[config.mk]
export PLATFORM = asap7
export DESIGN_NAME = mem_arbiter_flat
export DESIGN_NICKNAME = d
export VERILOG_FILES = /design/src/rtl/mem_arbiter_if.sv /design/src/rtl/mem_arbiter.sv /design/src/flat_wrapper.sv
export SDC_FILE = /design/constraint.sdc
export NUM_CORES = 1
export LEC_CHECK = 0
export BUFFER_PORTS_ARGS = -buffer_cell BUFx2_ASAP7_75t_R
export CAP_MARGIN = 20
export CORE_AREA = 1 1 54.9 55.1
export CORNER = WC
export CTS_CLUSTER_DIAMETER = 50
export CTS_CLUSTER_SIZE = 25
export DETAILED_ROUTE_END_ITERATION = 12
export DIE_AREA = 0 0 55.9 56.1
export SYNTH_ARGS = -nofsm -noshare
export SYNTH_HDL_FRONTEND = slang
export SYNTH_SLANG_ARGS = --single-unit
[constraint.sdc]
# times in ps, capacitances in fF
create_clock -name clk_i -period 470 [get_ports clk_i]
set_input_delay 0 -clock clk_i [delete_from_list [all_inputs] [get_ports clk_i]]
set_output_delay 0 -clock clk_i [all_outputs]
set_load 1 [all_outputs]
[src/rtl/mem_arbiter_if.sv]
// Bundled requester and memory-side signals of the two-port memory arbiter.
// The arbiter connects through the slave modport; the master modport is for the environment.
interface mem_arbiter_if #(
  parameter int ADDR_W = 32,
  parameter int DATA_W = 256
);
  logic              p0_enable_i;
  logic              p0_write_i;
  logic [ADDR_W-1:0] p0_addr_i;
  logic [DATA_W-1:0] p0_data_i;
  logic [DATA_W-1:0] p0_data_o;
  logic              p0_ack_o;

  logic              p1_enable_i;
  logic              p1_write_i;
  logic [ADDR_W-1:0] p1_addr_i;
  logic [DATA_W-1:0] p1_data_i;
  logic [DATA_W-1:0] p1_data_o;
  logic              p1_ack_o;

  logic              mem_enable_o;
  logic              mem_write_o;
  logic [ADDR_W-1:0] mem_addr_o;
  logic [DATA_W-1:0] mem_data_o;
  logic [DATA_W-1:0] mem_data_i;
  logic              mem_ack_i;

  modport slave (
    input  p0_enable_i, p0_write_i, p0_addr_i, p0_data_i,
    output p0_data_o, p0_ack_o,
    input  p1_enable_i, p1_write_i, p1_addr_i, p1_data_i,
    output p1_data_o, p1_ack_o,
    output mem_enable_o, mem_write_o, mem_addr_o, mem_data_o,
    input  mem_data_i, mem_ack_i
  );

  modport master (
    output p0_enable_i, p0_write_i, p0_addr_i, p0_data_i,
    input  p0_data_o, p0_ack_o,
    output p1_enable_i, p1_write_i, p1_addr_i, p1_data_i,
    input  p1_data_o, p1_ack_o,
    input  mem_enable_o, mem_write_o, mem_addr_o, mem_data_o,
    output mem_data_i, mem_ack_i
  );
endinterface

[src/rtl/mem_arbiter.sv]
// Round-robin arbiter sharing one cache-line memory port between two requesters,
// with a watchdog that aborts a transaction the memory never acknowledges.
module mem_arbiter #(
  parameter int ADDR_W  = 32,
  parameter int DATA_W  = 256,
  parameter int TIMEOUT = 64
) (
  input  logic            clk_i,
  input  logic            rst_i,
  mem_arbiter_if.slave    bus,
  output logic [1:0]      grant_o,
  output logic            err_o
);

  localparam int CNT_W = (TIMEOUT > 2) ? $clog2(TIMEOUT) : 1;

  typedef enum logic [1:0] {IDLE, BUSY, DONE} state_t;

  state_t           state_q, state_d;
  logic             win_q;
  logic             last_q;
  logic [CNT_W-1:0] cnt_q;

  logic any_req, pick1, tmo;
  logic start, finish, abort;

  // State register
  always_ff @(posedge clk_i or negedge rst_i) begin
    if (!rst_i) state_q <= IDLE;
    else        state_q <= state_d;
  end

  // Next-state logic
  always_comb begin
    state_d = state_q;
    case (state_q)
      IDLE:    if (any_req) state_d = BUSY;
      BUSY: begin
        if (bus.mem_ack_i) state_d = DONE;
        else if (tmo)      state_d = IDLE;
      end
      DONE:    state_d = IDLE;
      default: state_d = IDLE;
    endcase
  end

  // Arbitration and transaction control; on a tie the port that did not win last goes next
  always_comb begin
    any_req = bus.p0_enable_i | bus.p1_enable_i;
    pick1   = bus.p1_enable_i & (~bus.p0_enable_i | ~last_q);
    tmo     = (cnt_q == CNT_W'(TIMEOUT - 1));
    start   = (state_q == IDLE) & any_req;
    finish  = (state_q == BUSY) & bus.mem_ack_i;
    abort   = (state_q == BUSY) & ~bus.mem_ack_i & tmo;
  end

  always_ff @(posedge clk_i or negedge rst_i) begin
    if (!rst_i) begin
      bus.mem_enable_o <= 1'b0;
      bus.mem_write_o  <= 1'b0;
      bus.mem_addr_o   <= '0;
      bus.mem_data_o   <= '0;
      bus.p0_data_o    <= '0;
      bus.p1_data_o    <= '0;
      bus.p0_ack_o     <= 1'b0;
      bus.p1_ack_o     <= 1'b0;
      grant_o          <= '0;
      err_o            <= 1'b0;
      win_q            <= 1'b0;
      last_q           <= 1'b1;
      cnt_q            <= '0;
    end else begin
      if (start) begin
        bus.mem_enable_o <= 1'b1;
        bus.mem_write_o  <= pick1 ? bus.p1_write_i : bus.p0_write_i;
        bus.mem_addr_o   <= pick1 ? bus.p1_addr_i  : bus.p0_addr_i;
        bus.mem_data_o   <= pick1 ? bus.p1_data_i  : bus.p0_data_i;
        grant_o          <= pick1 ? 2'b10 : 2'b01;
        win_q            <= pick1;
        cnt_q            <= '0;
      end

      if (finish) begin
        bus.mem_enable_o <= 1'b0;
        bus.p0_ack_o     <= ~win_q;
        bus.p1_ack_o     <= win_q;
        last_q           <= win_q;
        if (!bus.mem_write_o) begin
          if (win_q) bus.p1_data_o <= bus.mem_data_i;
          else       bus.p0_data_o <= bus.mem_data_i;
        end
      end else if (abort) begin
        bus.mem_enable_o <= 1'b0;
        err_o            <= 1'b1;
        grant_o          <= '0;
        last_q           <= win_q;
      end else if (state_q == BUSY) begin
        cnt_q <= cnt_q + CNT_W'(1);
      end

      if (state_q == DONE) begin
        bus.p0_ack_o <= 1'b0;
        bus.p1_ack_o <= 1'b0;
        grant_o      <= '0;
      end
    end
  end

endmodule

[src/flat_wrapper.sv]
// flat-port wrapper written by rule: the top's interface ports become plain ports
module mem_arbiter_flat 
#(
  parameter int ADDR_W  = 32,
  parameter int DATA_W  = 256,
  parameter int TIMEOUT = 64
)
  (clk_i, rst_i, grant_o, err_o, bus_p0_enable_i, bus_p0_write_i, bus_p0_addr_i, bus_p0_data_i, bus_p0_data_o, bus_p0_ack_o, bus_p1_enable_i, bus_p1_write_i, bus_p1_addr_i, bus_p1_data_i, bus_p1_data_o, bus_p1_ack_o, bus_mem_enable_o, bus_mem_write_o, bus_mem_addr_o, bus_mem_data_o, bus_mem_data_i, bus_mem_ack_i);
  mem_arbiter_if #(.ADDR_W(ADDR_W), .DATA_W(DATA_W)) bus_i ();
  input  logic clk_i;
  input  logic rst_i;
  output logic [1:0] grant_o;
  output logic err_o;
  input wire logic [$bits(bus_i.p0_enable_i)-1:0] bus_p0_enable_i;
  input wire logic [$bits(bus_i.p0_write_i)-1:0] bus_p0_write_i;
  input wire logic [$bits(bus_i.p0_addr_i)-1:0] bus_p0_addr_i;
  input wire logic [$bits(bus_i.p0_data_i)-1:0] bus_p0_data_i;
  output wire logic [$bits(bus_i.p0_data_o)-1:0] bus_p0_data_o;
  output wire logic [$bits(bus_i.p0_ack_o)-1:0] bus_p0_ack_o;
  input wire logic [$bits(bus_i.p1_enable_i)-1:0] bus_p1_enable_i;
  input wire logic [$bits(bus_i.p1_write_i)-1:0] bus_p1_write_i;
  input wire logic [$bits(bus_i.p1_addr_i)-1:0] bus_p1_addr_i;
  input wire logic [$bits(bus_i.p1_data_i)-1:0] bus_p1_data_i;
  output wire logic [$bits(bus_i.p1_data_o)-1:0] bus_p1_data_o;
  output wire logic [$bits(bus_i.p1_ack_o)-1:0] bus_p1_ack_o;
  output wire logic [$bits(bus_i.mem_enable_o)-1:0] bus_mem_enable_o;
  output wire logic [$bits(bus_i.mem_write_o)-1:0] bus_mem_write_o;
  output wire logic [$bits(bus_i.mem_addr_o)-1:0] bus_mem_addr_o;
  output wire logic [$bits(bus_i.mem_data_o)-1:0] bus_mem_data_o;
  input wire logic [$bits(bus_i.mem_data_i)-1:0] bus_mem_data_i;
  input wire logic [$bits(bus_i.mem_ack_i)-1:0] bus_mem_ack_i;
  assign bus_i.p0_enable_i = bus_p0_enable_i;
  assign bus_i.p0_write_i = bus_p0_write_i;
  assign bus_i.p0_addr_i = bus_p0_addr_i;
  assign bus_i.p0_data_i = bus_p0_data_i;
  assign bus_p0_data_o = bus_i.p0_data_o;
  assign bus_p0_ack_o = bus_i.p0_ack_o;
  assign bus_i.p1_enable_i = bus_p1_enable_i;
  assign bus_i.p1_write_i = bus_p1_write_i;
  assign bus_i.p1_addr_i = bus_p1_addr_i;
  assign bus_i.p1_data_i = bus_p1_data_i;
  assign bus_p1_data_o = bus_i.p1_data_o;
  assign bus_p1_ack_o = bus_i.p1_ack_o;
  assign bus_mem_enable_o = bus_i.mem_enable_o;
  assign bus_mem_write_o = bus_i.mem_write_o;
  assign bus_mem_addr_o = bus_i.mem_addr_o;
  assign bus_mem_data_o = bus_i.mem_data_o;
  assign bus_i.mem_data_i = bus_mem_data_i;
  assign bus_i.mem_ack_i = bus_mem_ack_i;
  mem_arbiter #(.ADDR_W(ADDR_W), .DATA_W(DATA_W), .TIMEOUT(TIMEOUT)) u_core (.clk_i(clk_i), .rst_i(rst_i), .bus(bus_i), .grant_o(grant_o), .err_o(err_o));
endmodule
==> results of run 1 <==
## Yosys cell counts (all sizes together), types with 2 or more instances
cell	instances
AND5	2
AOI21	5
OR2	292
NAND2	3
AO21	802
INV	816
OA211	291
OAI21	9
AND3	5
AO32	4
OR3	4
BUF	310
OAI22	2
DFFASRHQN	817
OR4	3
OA21	296
AND2	513
## registers in the layout, indices dropped and copies added, names as in the netlist
name	flops
u_core.bus.mem_write_o	1
u_core.bus.p0_ack_o	1
u_core.grant_o	2
u_core.bus.mem_enable_o	1
u_core.cnt_q	6
u_core.bus.p1_data_o	256
u_core.bus.p1_ack_o	1
u_core.state_q	2
u_core.bus.p0_data_o	256
u_core.bus.mem_addr_o	32
u_core.bus.mem_data_o	256
u_core.err_o	1
u_core.last_q	1
u_core.win_q	1
## what timing repair did
action,in CTS,in global routing
setup endpoints to repair,222,211
gates cloned,0,1
hold endpoints to repair,1096,404
hold buffers,1433,797
pin swaps,2,1
setup buffers,2,3
## cell families (layout without fill, tap and decap cells)
| kind of cell | count (synthesis) | after routing | synth area share, % |
|---|---|---|---|
| compound gates | 1411 | 1411 | 24.2 |
| buf+inv | 1126 | 4924 | 11.6 |
| simple gates | 825 | 825 | 12.2 |
| flops | 817 | 817 | 52.0 |
| other cells | 1 | 817 | 0.00734 |
## layout make-up
| class | instances | area [um2] | share of cell area, % |
|---|---|---|---|
| clock inverters | 3 | 1.08 | 0.115 |
| well taps | 602 | 17.6 | 1.87 |
| clock buffers | 39 | 16.5 | 1.76 |
| inverters | 816 | 35.8 | 3.82 |
| repair buffers | 4066 | 304 | 32.4 |
| multi-input cells | 2236 | 217 | 23.1 |
| flip-flops and latches | 817 | 310 | 33.1 |
| tie cells | 817 | 35.7 | 3.81 |
## through the flow
step / util [%] / worst slack, ps / instance area [um2] / power (W) / setup TNS (ps)
finish: 32.2 / 5.88 / 937 / 0.00897 / 0
global route: 32.2 / -5.19 / 937 / 0.00926 / -100
CTS: 30.2 / 0.745 / 878 / 0.00883 / 0
detailed placement: 26.0 / 9.58 / 755 / 0.00740 / 0
global placement: 26.0 / 7.89 / 755 / 0.00737 / 0
floorplan: - / 65.5 / 631 / 0.00569 / 0
## worst max-delay path: cells and delay by family (launching register included)
family | cells | cell delay, ps
flip-flops | 1 | 105
AND/OR/NAND/NOR | 1 | 41
buffers and inverters | 4 | 181
AO/OA/AOI/OAI | 2 | 85
## where the power goes
| group | internal, W | total (W) | switching, W |
|---|---|---|---|
| combinational | 0.00247 | 0.00481 | 0.00232 |
| sequential | 0.00275 | 0.00298 | 0.000231 |
| clock | 0.000635 | 0.00119 | 0.000553 |
## worst paths after layout
path | start | endpoint | slack, ps
max | u_core.state_q[1]$_DFFE_PN0P_ | u_core.bus.mem_addr_o[7]$_DFFE_PN0P_ | 6
min | bus_p1_data_i[171] | u_core.bus.mem_data_o[171]$_DFFE_PN0P_ | 9
max reg2reg | u_core.state_q[1]$_DFFE_PN0P_ | u_core.bus.mem_addr_o[7]$_DFFE_PN0P_ | 6
min reg2reg | u_core.err_o$_DFFE_PN0P_ | u_core.err_o$_DFFE_PN0P_ | 82
max in group asynchronous | rst_i | u_core.bus.mem_data_o[233]$_DFFE_PN0P_ | 246
min in group asynchronous | rst_i | u_core.bus.mem_data_o[191]$_DFFE_PN0P_ | 38
## layer usage
layer  GRT usage [%]  up-vias  part of all wire [%]  wire length, um
M7                 0        -                     0                0
M3              20.6     6802                    46            13900
M2              19.5    33600                    28             8340
M1                 -    21600                     -                -
M4              6.39     1309                    17             5110
M5              5.22       36                   8.9             2670
M6             0.455        8                  0.24               72
==> key figures, run 1 <==
Floorplan
  • Chip Width: 55.9 um
  • Die Ht: 56.1 um
  • Site Rows: 200
  • # IOs: 1,646
  • CORE AREA: 2910 um2
  • Initial Utilization: 20.5%
  • Die area: 3140 um2

Routing
  • Initial DRC count: 1,453
  • DR vias/cell: 6.74
  • Antenna-violating nets left: 0
  • Residual DRC: 0
  • WL final: 30.1 mm
  • Wirelength per Cell: 3.20 um
  • Drt pass-1 iters: 6
  • Vias after detailed routing: 63,300

Layout
  • Non-Filler Instances: 9,396
  • Commonest non-fill, non-tap cell in the layout: BUFx2
  • Fillers: 12,400
  • Final layout net count: 9,631
  • Share of layout cells above drive strength 1: 68.1%
  • Antenna cells: 0
  • Highest-count cells in the layout ignoring fill and taps: 3,938 x BUFx2, 817 x DFFASRHQNx1, 817 x TIEHIx1, 813 x INVx1, 513 x AND2x2
  • P&R area growth vs syn: 57.3%

Critical path
  • Critical Path Sink Type: flip-flop
  • Startpoint types: flip-flop
  • Crit path kind: flip-flop to flip-flop
  • Register-to-Register Path Depth: 7
  • Critical Path Max Stage Delay: 105 ps
  • Top cell by count, worst path: BUFx2
  • WP data required: 564 ps
  • CP max-delay cell: DFFASRHQNx1
  • Worst EP arrival: 558 ps
  • Crit Path Max Fanout: 19
  • Cell chain of the critical path: BUFx2, OA211x2, BUFx6f, BUFx3, OR2x2, OA21x2, BUFx2

Global routing
  • GR Overflow Total: 0
  • Global-route wire length before repair: 38.5 mm
  • Global Route Usage Sum: 10.5%
  • Vias in the first global route: 52,500
  • Largest net degree at the start of global routing: 95

Yosys
  • Mapped cell area: 596 um2
  • Mapped Cells: 4,180
  • Sequential fraction of the synthesis area: 52.0%
  • Main synth FF type: DFFASRHQNx1
  • Synth cell types: 31
  • Top post-synthesis cells by area: DFFASRHQNx1 52%, AO21x2 8.2%, AND2x2 7.5%
  • Synth top area share: 52.0%
  • Ys Warns: 1
  • Asr flop ratio synth: 100%
  • Largest area contributor in the netlist: DFFASRHQNx1
  • Yosys reg bits: 817
  • Mean area per synthesized cell: 0.142 um2

Timing
  • Max_slew headroom: 20.6%
  • Max Fclk: 2150 MHz
  • Final hold viol count: 0
  • Final setup viols: 0
  • Final Max Tran Viols: 0
  • Clk_skew: 15.8 ps
  • Fin crit share: 98.7%
  • Final hold slack: 9.10 ps
  • Worst-Margin Slew: 254 ps
  • Unrepaired setup endpoints after global routing: true
  • Final worst path period need: 464 ps

Min path
  • Hold WC Path Type: input port to flip-flop
  • Hold path cells: 5

Placement
  • Gp weighted congestion: 0.691
  • Post-DP HPWL: 23.1 mm
  • PortBufs: 1,645
  • DP Cell Count: 7,118

Clocking
  • Clock Latency Late Sink: 132 ps
  • Clk buf depth: 3
  • Clock transition at path regs: 25 ps
  • H-tree levels: 2
  • Cell chosen for the clock root: BUFx16f
  • Total CTS buffers: 38
  • CTS tree: done
  • CTS Sinks: 817

Power and ir drop
  • Power Density: 9580 nW/um2
  • Leakage power: 10,500 nW
  • Peak VDD IR: 5390 uV

Status
  • Outcome: finished, final reports clean

Run
  • Max Cap Violations: 0
Power figures use the tool's default switching activity.
==> inputs of run 2 (changes only) <==
Clock period 470 ps to 510 ps, I/O delays scaled along.
==> run 2 against run 1 <==
  * Die area stayed put
  * First-iteration DRC count is 10% lower
  * Clock skew is 9.5 ps higher
  * Combinational power is 6.0% lower
  * Global-route usage is 0.12 points lower
  * Maximum frequency is 7.2% lower
  * Critical path type unchanged
  * Largest power group unchanged
==> key figures, run 2 (synthesized netlist as in run 1, its figures left out) <==
Status
  • Outcome: finished, final reports clean

Timing
  • Final hold slack: 7.54 ps (-1.56 ps)
  • Clk_skew: 25.2 ps (+9.48 ps)
  • Final worst path period need: 500 ps (+35.9 ps)
  • Final setup viols: 0 (unchanged)
  • Worst-Margin Slew: 281 ps (+26.6 ps)
  • Final Max Tran Viols: 0 (unchanged)
  • Final hold viol count: 0 (unchanged)
  • Fin crit share: 98.0% (-0.71 points)
  • Max_slew headroom: 12.3% (-8.3 points)
  • Unrepaired setup endpoints after global routing: true
  • Max Fclk: 2000 MHz (-7.2%)

Floorplan
  • CORE AREA: 2910 um2 (unchanged)
  • Die area: 3140 um2 (unchanged)
  • Die Ht: 56.1 um (unchanged)
  • # IOs: 1,646 (unchanged)
  • Initial Utilization: 20.5% (unchanged)
  • Chip Width: 55.9 um (unchanged)
  • Site Rows: 200 (unchanged)

Routing
  • Wirelength per Cell: 3.14 um (-2.1%)
  • WL final: 29.6 mm (-1.7%)
  • Initial DRC count: 1,307 (-10%)
  • M4 wire length: 4.90 mm (-4.1%)
  • M3 WL post-DR: 14.1 mm (+1.2%)
  • DR vias/cell: 6.67 (-0.98%)
  • Residual DRC: 0 (unchanged)
  • Wl on M2: 8.29 mm (-0.60%)
  • Antenna-violating nets left: 0 (unchanged)
  • Vias after detailed routing: 62,900 (-0.62%)
  • Drt pass-1 iters: 6 (unchanged)

Placement
  • Post-DP HPWL: 22.8 mm (-1.2%)
  • Gp weighted congestion: 0.689 (-0.29%)
  • Post-DP Area: 750 um2 (-0.66%)
  • PortBufs: 1,645 (unchanged)

Critical path
  • Crit Path Max Fanout: 23 (+4)
  • Critical Path Sink Type: flip-flop
  • Crit path kind: flip-flop to flip-flop
  • Startpoint types: flip-flop
  • Critical Path Max Stage Delay: 118 ps (+13 ps)
  • WP data required: 612 ps (+48 ps)
  • Top cell by count, worst path: BUFx3
  • R2R setup slack: 10 ps (+4 ps)
  • Cell chain of the critical path: BUFx3, AND2x2, OAI21x1, BUFx6f, BUFx3, OA21x2, BUFx2
  • CP max-delay cell: DFFASRHQNx1
  • Worst EP arrival: 602 ps (+44 ps)

Clocking
  • H-tree levels: 2 (unchanged)
  • CTS tree: done
  • Clk buf depth: 3 (unchanged)
  • Clock Latency Late Sink: 141 ps (+9 ps)
  • Clock transition at path regs: 28 ps (+3 ps)
  • CTS Sinks: 817 (unchanged)
  • Post-CTS Setup Inserts: 0 (-2)
  • Cell chosen for the clock root: BUFx16f
  • Total CTS buffers: 38 (unchanged)

Layout
  • Share of layout cells above drive strength 1: 68.2% (+0.13 points)
  • P&R area growth vs syn: 57.2% (about the same)
  • Antenna cells: 0 (unchanged)
  • Final layout net count: 9,665 (+0.35%)
  • Highest-count cells in the layout ignoring fill and taps: 4,005 x BUFx2, 817 x DFFASRHQNx1, 817 x TIEHIx1, 812 x INVx1, 513 x AND2x2
  • Commonest non-fill, non-tap cell in the layout: BUFx2
  • Biggest regs: u_core.bus.mem_data_o (256), u_core.bus.p0_data_o (256), u_core.bus.p1_data_o (256)
  • Fillers: 12,500 (+0.58%)
  • Final Instance Area: 936 um2 (about the same)

Power and ir drop
  • Power Density: 8930 nW/um2 (-6.8%)
  • Peak VDD IR: 5550 uV (+3.0%)
  • Leakage power: 10,600 nW (+1.1%)

Global routing
  • Largest net degree at the start of global routing: 87 (-8.4%)
  • Global Route Usage Sum: 10.4% (-0.12 points)
  • Global-route wire length before repair: 38.2 mm (-0.96%)
  • GR Overflow Total: 0 (unchanged)
  • Vias in the first global route: 52,000 (-0.93%)

Run
  • Max Cap Violations: 0 (unchanged)

Min path
  • Hold WC Path Type: input port to flip-flop
## run 2: cell count changes in the layout (fill, tap and decap cells not counted)
cell	before	now
BUFx3	41	45
INVx1	813	812
BUFx6f	58	27
INVx2	1	2
BUFx5	14	18
BUFx12f	6	0
BUFx2	3938	4005
BUFx4f	4	1
BUFx4	1	0
## run 2: layout make-up
class                   count  area, um2  area share (%)
clock inverters             3       1.08           0.115
repair buffers           4100        303            32.3
clock buffers              39       16.5            1.76
flip-flops and latches    817        310            33.1
multi-input cells        2236        217            23.2
inverters                 816       35.8            3.83
well taps                 602       17.6            1.88
tie cells                 817       35.7            3.82
## run 2: layer usage
metal	up-vias	share of wire, %	GRT usage, %
M1	21600	-	-
M2	33500	28	19.5
M3	6504	48	20.7
M4	1225	17	6.14
M5	32	7.3	4.67
M6	12	0.57	0.614
M7	-	0	0
## run 2: worst max-delay path, delay by kind of cell, from the launching register on
kind,cells,cell delay (ps)
AND/OR/NAND/NOR,1,45
AO/OA/AOI/OAI,2,72
buffers and inverters,4,205
flip-flops,1,118
## run 2: what timing repair did
item,4_1_cts,5_1_grt
hold buffers,1428,880
hold endpoints to repair,1538,440
setup endpoints to repair,0,120
## run 2: metrics by stage
step	setup WS, ps	std cells	TNS, ps	power [W]	util [%]
final	10.0	9430	0	0.00836	32.2
after global placement	39.0	7080	0	0.00675	25.8
after floorplan	105	4996	0	0.00524	-
after global routing	-3.88	9430	-12.7	0.00863	32.2
after CTS	0.983	8550	0	0.00821	30.0
after detailed placement	33.4	7080	0	0.00678	25.8
## run 2: final timing paths
check	start	end	depth (start not counted)
max	u_core.state_q[1]$_DFFE_PN0P_	u_core.bus.mem_data_o[250]$_DFFE_PN0P_	7
min	bus_p1_data_i[72]	u_core.bus.mem_data_o[72]$_DFFE_PN0P_	5
max reg2reg	u_core.state_q[1]$_DFFE_PN0P_	u_core.bus.mem_data_o[250]$_DFFE_PN0P_	7
min reg2reg	u_core.err_o$_DFFE_PN0P_	u_core.err_o$_DFFE_PN0P_	1
max in group asynchronous	rst_i	u_core.bus.p1_data_o[85]$_DFFE_PN0P_	7
min in group asynchronous	rst_i	u_core.bus.p0_data_o[31]$_DFFE_PN0P_	5
## run 2: where the power goes
group / internal, W / total [W] / switching, W
clock network: 0.000586 / 0.00110 / 0.000510
registers: 0.00253 / 0.00274 / 0.000211
logic: 0.00236 / 0.00452 / 0.00215
==> inputs of run 3 (changes only) <==
Settings changed: SETUP_SLACK_MARGIN from default to 40.0, SKIP_LAST_GASP from default to 1.
==> run 3 against run 2 <==
  * Wire length is 3.1% higher
  * Worst hold slack worse by 2.0 ps
  * Global-route usage is 0.074 points higher
  * Cell area is 0.92% higher
  * Maximum frequency is 5.0% higher
==> key figures, run 3 (synthesized netlist as in run 1, its figures left out) <==
Min path
  • Hold WC Path Type: input port to flip-flop
  • Hold Path End: u_core.bus.mem_data_o[67]$_DFFE_PN0P_
  • Min-delay src: bus_p1_data_i[67]
  • Hold path cells: 5 (unchanged)

Status
  • Outcome: finished, final reports clean

Clocking
  • Cell chosen for the clock root: BUFx16f
  • CTS Sinks: 817 (unchanged)
  • CTS tree: done
  • Clk buf depth: 3 (unchanged)
  • Clock Latency Late Sink: 140 ps (about the same)
  • Total CTS buffers: 38 (unchanged)
  • H-tree levels: 2 (unchanged)
  • Clock transition at path regs: 26 ps (about the same)

Timing
  • Final hold viol count: 0 (unchanged)
  • Worst-Margin Slew: 274 ps (-7.07 ps)
  • Unrepaired setup endpoints after global routing: true
  • Final worst path period need: 476 ps (-23.9 ps)
  • Max_slew headroom: 14.5% (+2.2 points)
  • Fin crit share: 93.3% (-4.7 points)
  • Final Max Tran Viols: 0 (unchanged)
  • Final TNS setup: 0 ps (unchanged)
  • Clk_skew: 24.7 ps (-0.551 ps)
  • Max Fclk: 2100 MHz (+5.0%)
  • Final setup viols: 0 (unchanged)

Layout
  • P&R area growth vs syn: 58.6%
  • Non-Filler Instances: 9,509 (+0.84%)
  • Highest-count cells in the layout ignoring fill and taps: 4,071 x BUFx2, 817 x DFFASRHQNx1, 817 x TIEHIx1, 812 x INVx1, 501 x AND2x2
  • Share of layout cells above drive strength 1: 68.5% (+0.28 points)
  • Biggest regs: u_core.bus.mem_data_o (256), u_core.bus.p0_data_o (256), u_core.bus.p1_data_o (256)
  • Fillers: 12,200 (-2.2%)
  • Final layout net count: 9,744 (+0.82%)
  • Commonest non-fill, non-tap cell in the layout: BUFx2
  • Antenna cells: 0 (unchanged)

Critical path
  • R2R Path End: u_core.bus.mem_data_o[250]$_DFFE_PN0P_
  • Worst EP arrival: 578 ps (-23 ps)
  • Startpoint types: flip-flop
  • Register-to-Register Path Depth: 6 (-1)
  • Crit path kind: flip-flop to flip-flop
  • WP data required: 612 ps (about the same)
  • Worst reg2reg startpoint: u_core.last_q$_DFFE_PN1P_
  • Crit Path Max Fanout: 34 (+48%)
  • Critical Path Sink Type: flip-flop
  • R2R setup slack: 34 ps (+24 ps)

Global routing
  • Global Route Usage Sum: 10.5% (+0.074 points)
  • Vias in the first global route: 52,400 (+0.64%)
  • Global-route wire length before repair: 38.4 mm (+0.70%)
  • Largest net degree at the start of global routing: 87 (unchanged)
  • GR Overflow Total: 0 (unchanged)

Placement
  • Post-DP HPWL: 22.8 mm (unchanged)
  • Gp weighted congestion: 0.689 (unchanged)
  • DP Cell Count: 7,080 (unchanged)
  • PortBufs: 1,645 (unchanged)

Routing
  • Drt pass-1 iters: 5 (-1)
  • Antenna-violating nets left: 0 (unchanged)
  • WL final: 30.5 mm (+3.1%)
  • Vias after detailed routing: 64,200 (+2.1%)
  • Wirelength per Cell: 3.21 um (+2.2%)
  • Initial DRC count: 1,470 (+12%)
  • Residual DRC: 0 (unchanged)
  • DR vias/cell: 6.75 (+1.2%)

Floorplan
  • Die area: 3140 um2 (unchanged)
  • Site Rows: 200 (unchanged)
  • Initial Utilization: 20.5% (unchanged)
  • Chip Width: 55.9 um (unchanged)
  • # IOs: 1,646 (unchanged)
  • Die Ht: 56.1 um (unchanged)
  • CORE AREA: 2910 um2 (unchanged)

Run
  • Max Cap Violations: 0 (unchanged)

Power and ir drop
  • Leakage power: 10,500 nW (-0.64%)
  • Peak VDD IR: 5020 uV (-9.6%)
  • Power Density: 8700 nW/um2 (-2.6%)
run 3: worst max path at each step:
| stage | startpoint | to | slack [ps] | cells past startpoint |
|---|---|---|---|---|
| 6_report | u_core.last_q$_DFFE_PN1P_ | u_core.bus.mem_data_o[250]$_DFFE_PN0P_ | 34 | 6 |
| 5_1_grt | u_core.state_q[0]$_DFFE_PN0P_ | u_core.bus.p1_data_o[204]$_DFFE_PN0P_ | 31 | 6 |
| 4_1_cts | u_core.state_q[0]$_DFFE_PN0P_ | u_core.bus.p1_data_o[86]$_DFFE_PN0P_ | 29 | 6 |
| 3_5_place_dp | u_core.state_q[1]$_DFFE_PN0P_ | u_core.bus.mem_data_o[29]$_DFFE_PN0P_ | 33 | 6 |
| 3_3_place_gp | u_core.state_q[1]$_DFFE_PN0P_ | u_core.bus.mem_data_o[29]$_DFFE_PN0P_ | 39 | 6 |
| 2_1_floorplan | u_core.state_q[0]$_DFFE_PN0P_ | u_core.bus.p0_data_o[206]$_DFFE_PN0P_ | 105 | 6 |
run 3: where the power goes:
group,internal (W),switching [W]
sequential,0.00253,0.000212
clock,0.000586,0.000511
combinational,0.00225,0.00212
run 3: per-stage QoR:
stage | instance area [um2] | power (W) | setup WS [ps] | util [%] | hold WS (ps)
final | 945 | 0.00822 | 33.9 | 32.5 | 5.58
after global routing | 945 | 0.00848 | 31.1 | 32.5 | -2.15
after CTS | 873 | 0.00805 | 28.6 | 30.0 | -79.7
after detailed placement | 750 | 0.00678 | 33.4 | 25.8 | 38.0
after global placement | 750 | 0.00675 | 39.0 | 25.8 | 37.7
after floorplan | 631 | 0.00524 | 105 | - | -42.8
run 3: critical path, cell delays in order, from the launching register on:
cell         delay (ps)
DFFASRHQNx1          98
BUFx6f               55
BUFx3                84
OA211x2              67
AO21x1               42
BUFx2                42
OA21x2               33
run 3: final cells by class:
cell class | count | area, um2 | share of cell area, %
clock inverter | 3 | 1.08 | 0.114
inverter | 816 | 35.8 | 3.79
sequential | 817 | 310 | 32.8
tie | 817 | 35.7 | 3.78
multi-input combinational | 2236 | 218 | 23.0
clock buffer | 39 | 16.5 | 1.74
tap | 602 | 17.6 | 1.86
timing repair buffer | 4179 | 311 | 32.9
run 3: layer usage:
metal | up-vias | routed length, um | track usage (%)
M2 | 33800 | 8230 | 19.1
M1 | 21800 | - | -
M5 | 54 | 2490 | 4.83
M7 | - | 24 | 0
M3 | 7123 | 14300 | 20.8
M4 | 1394 | 5340 | 6.71
M6 | 20 | 108 | 0.546
run 3: what timing repair did:
| action | 4_1_cts | 5_1_grt |
|---|---|---|
| pin swaps | 4 | 10 |
| setup buffers | 0 | 4 |
| hold buffers | 1426 | 953 |
| endpoints found under the hold margin | 1538 | 414 |
| gates cloned | 0 | 4 |
| setup endpoints to repair | 603 | 293 |
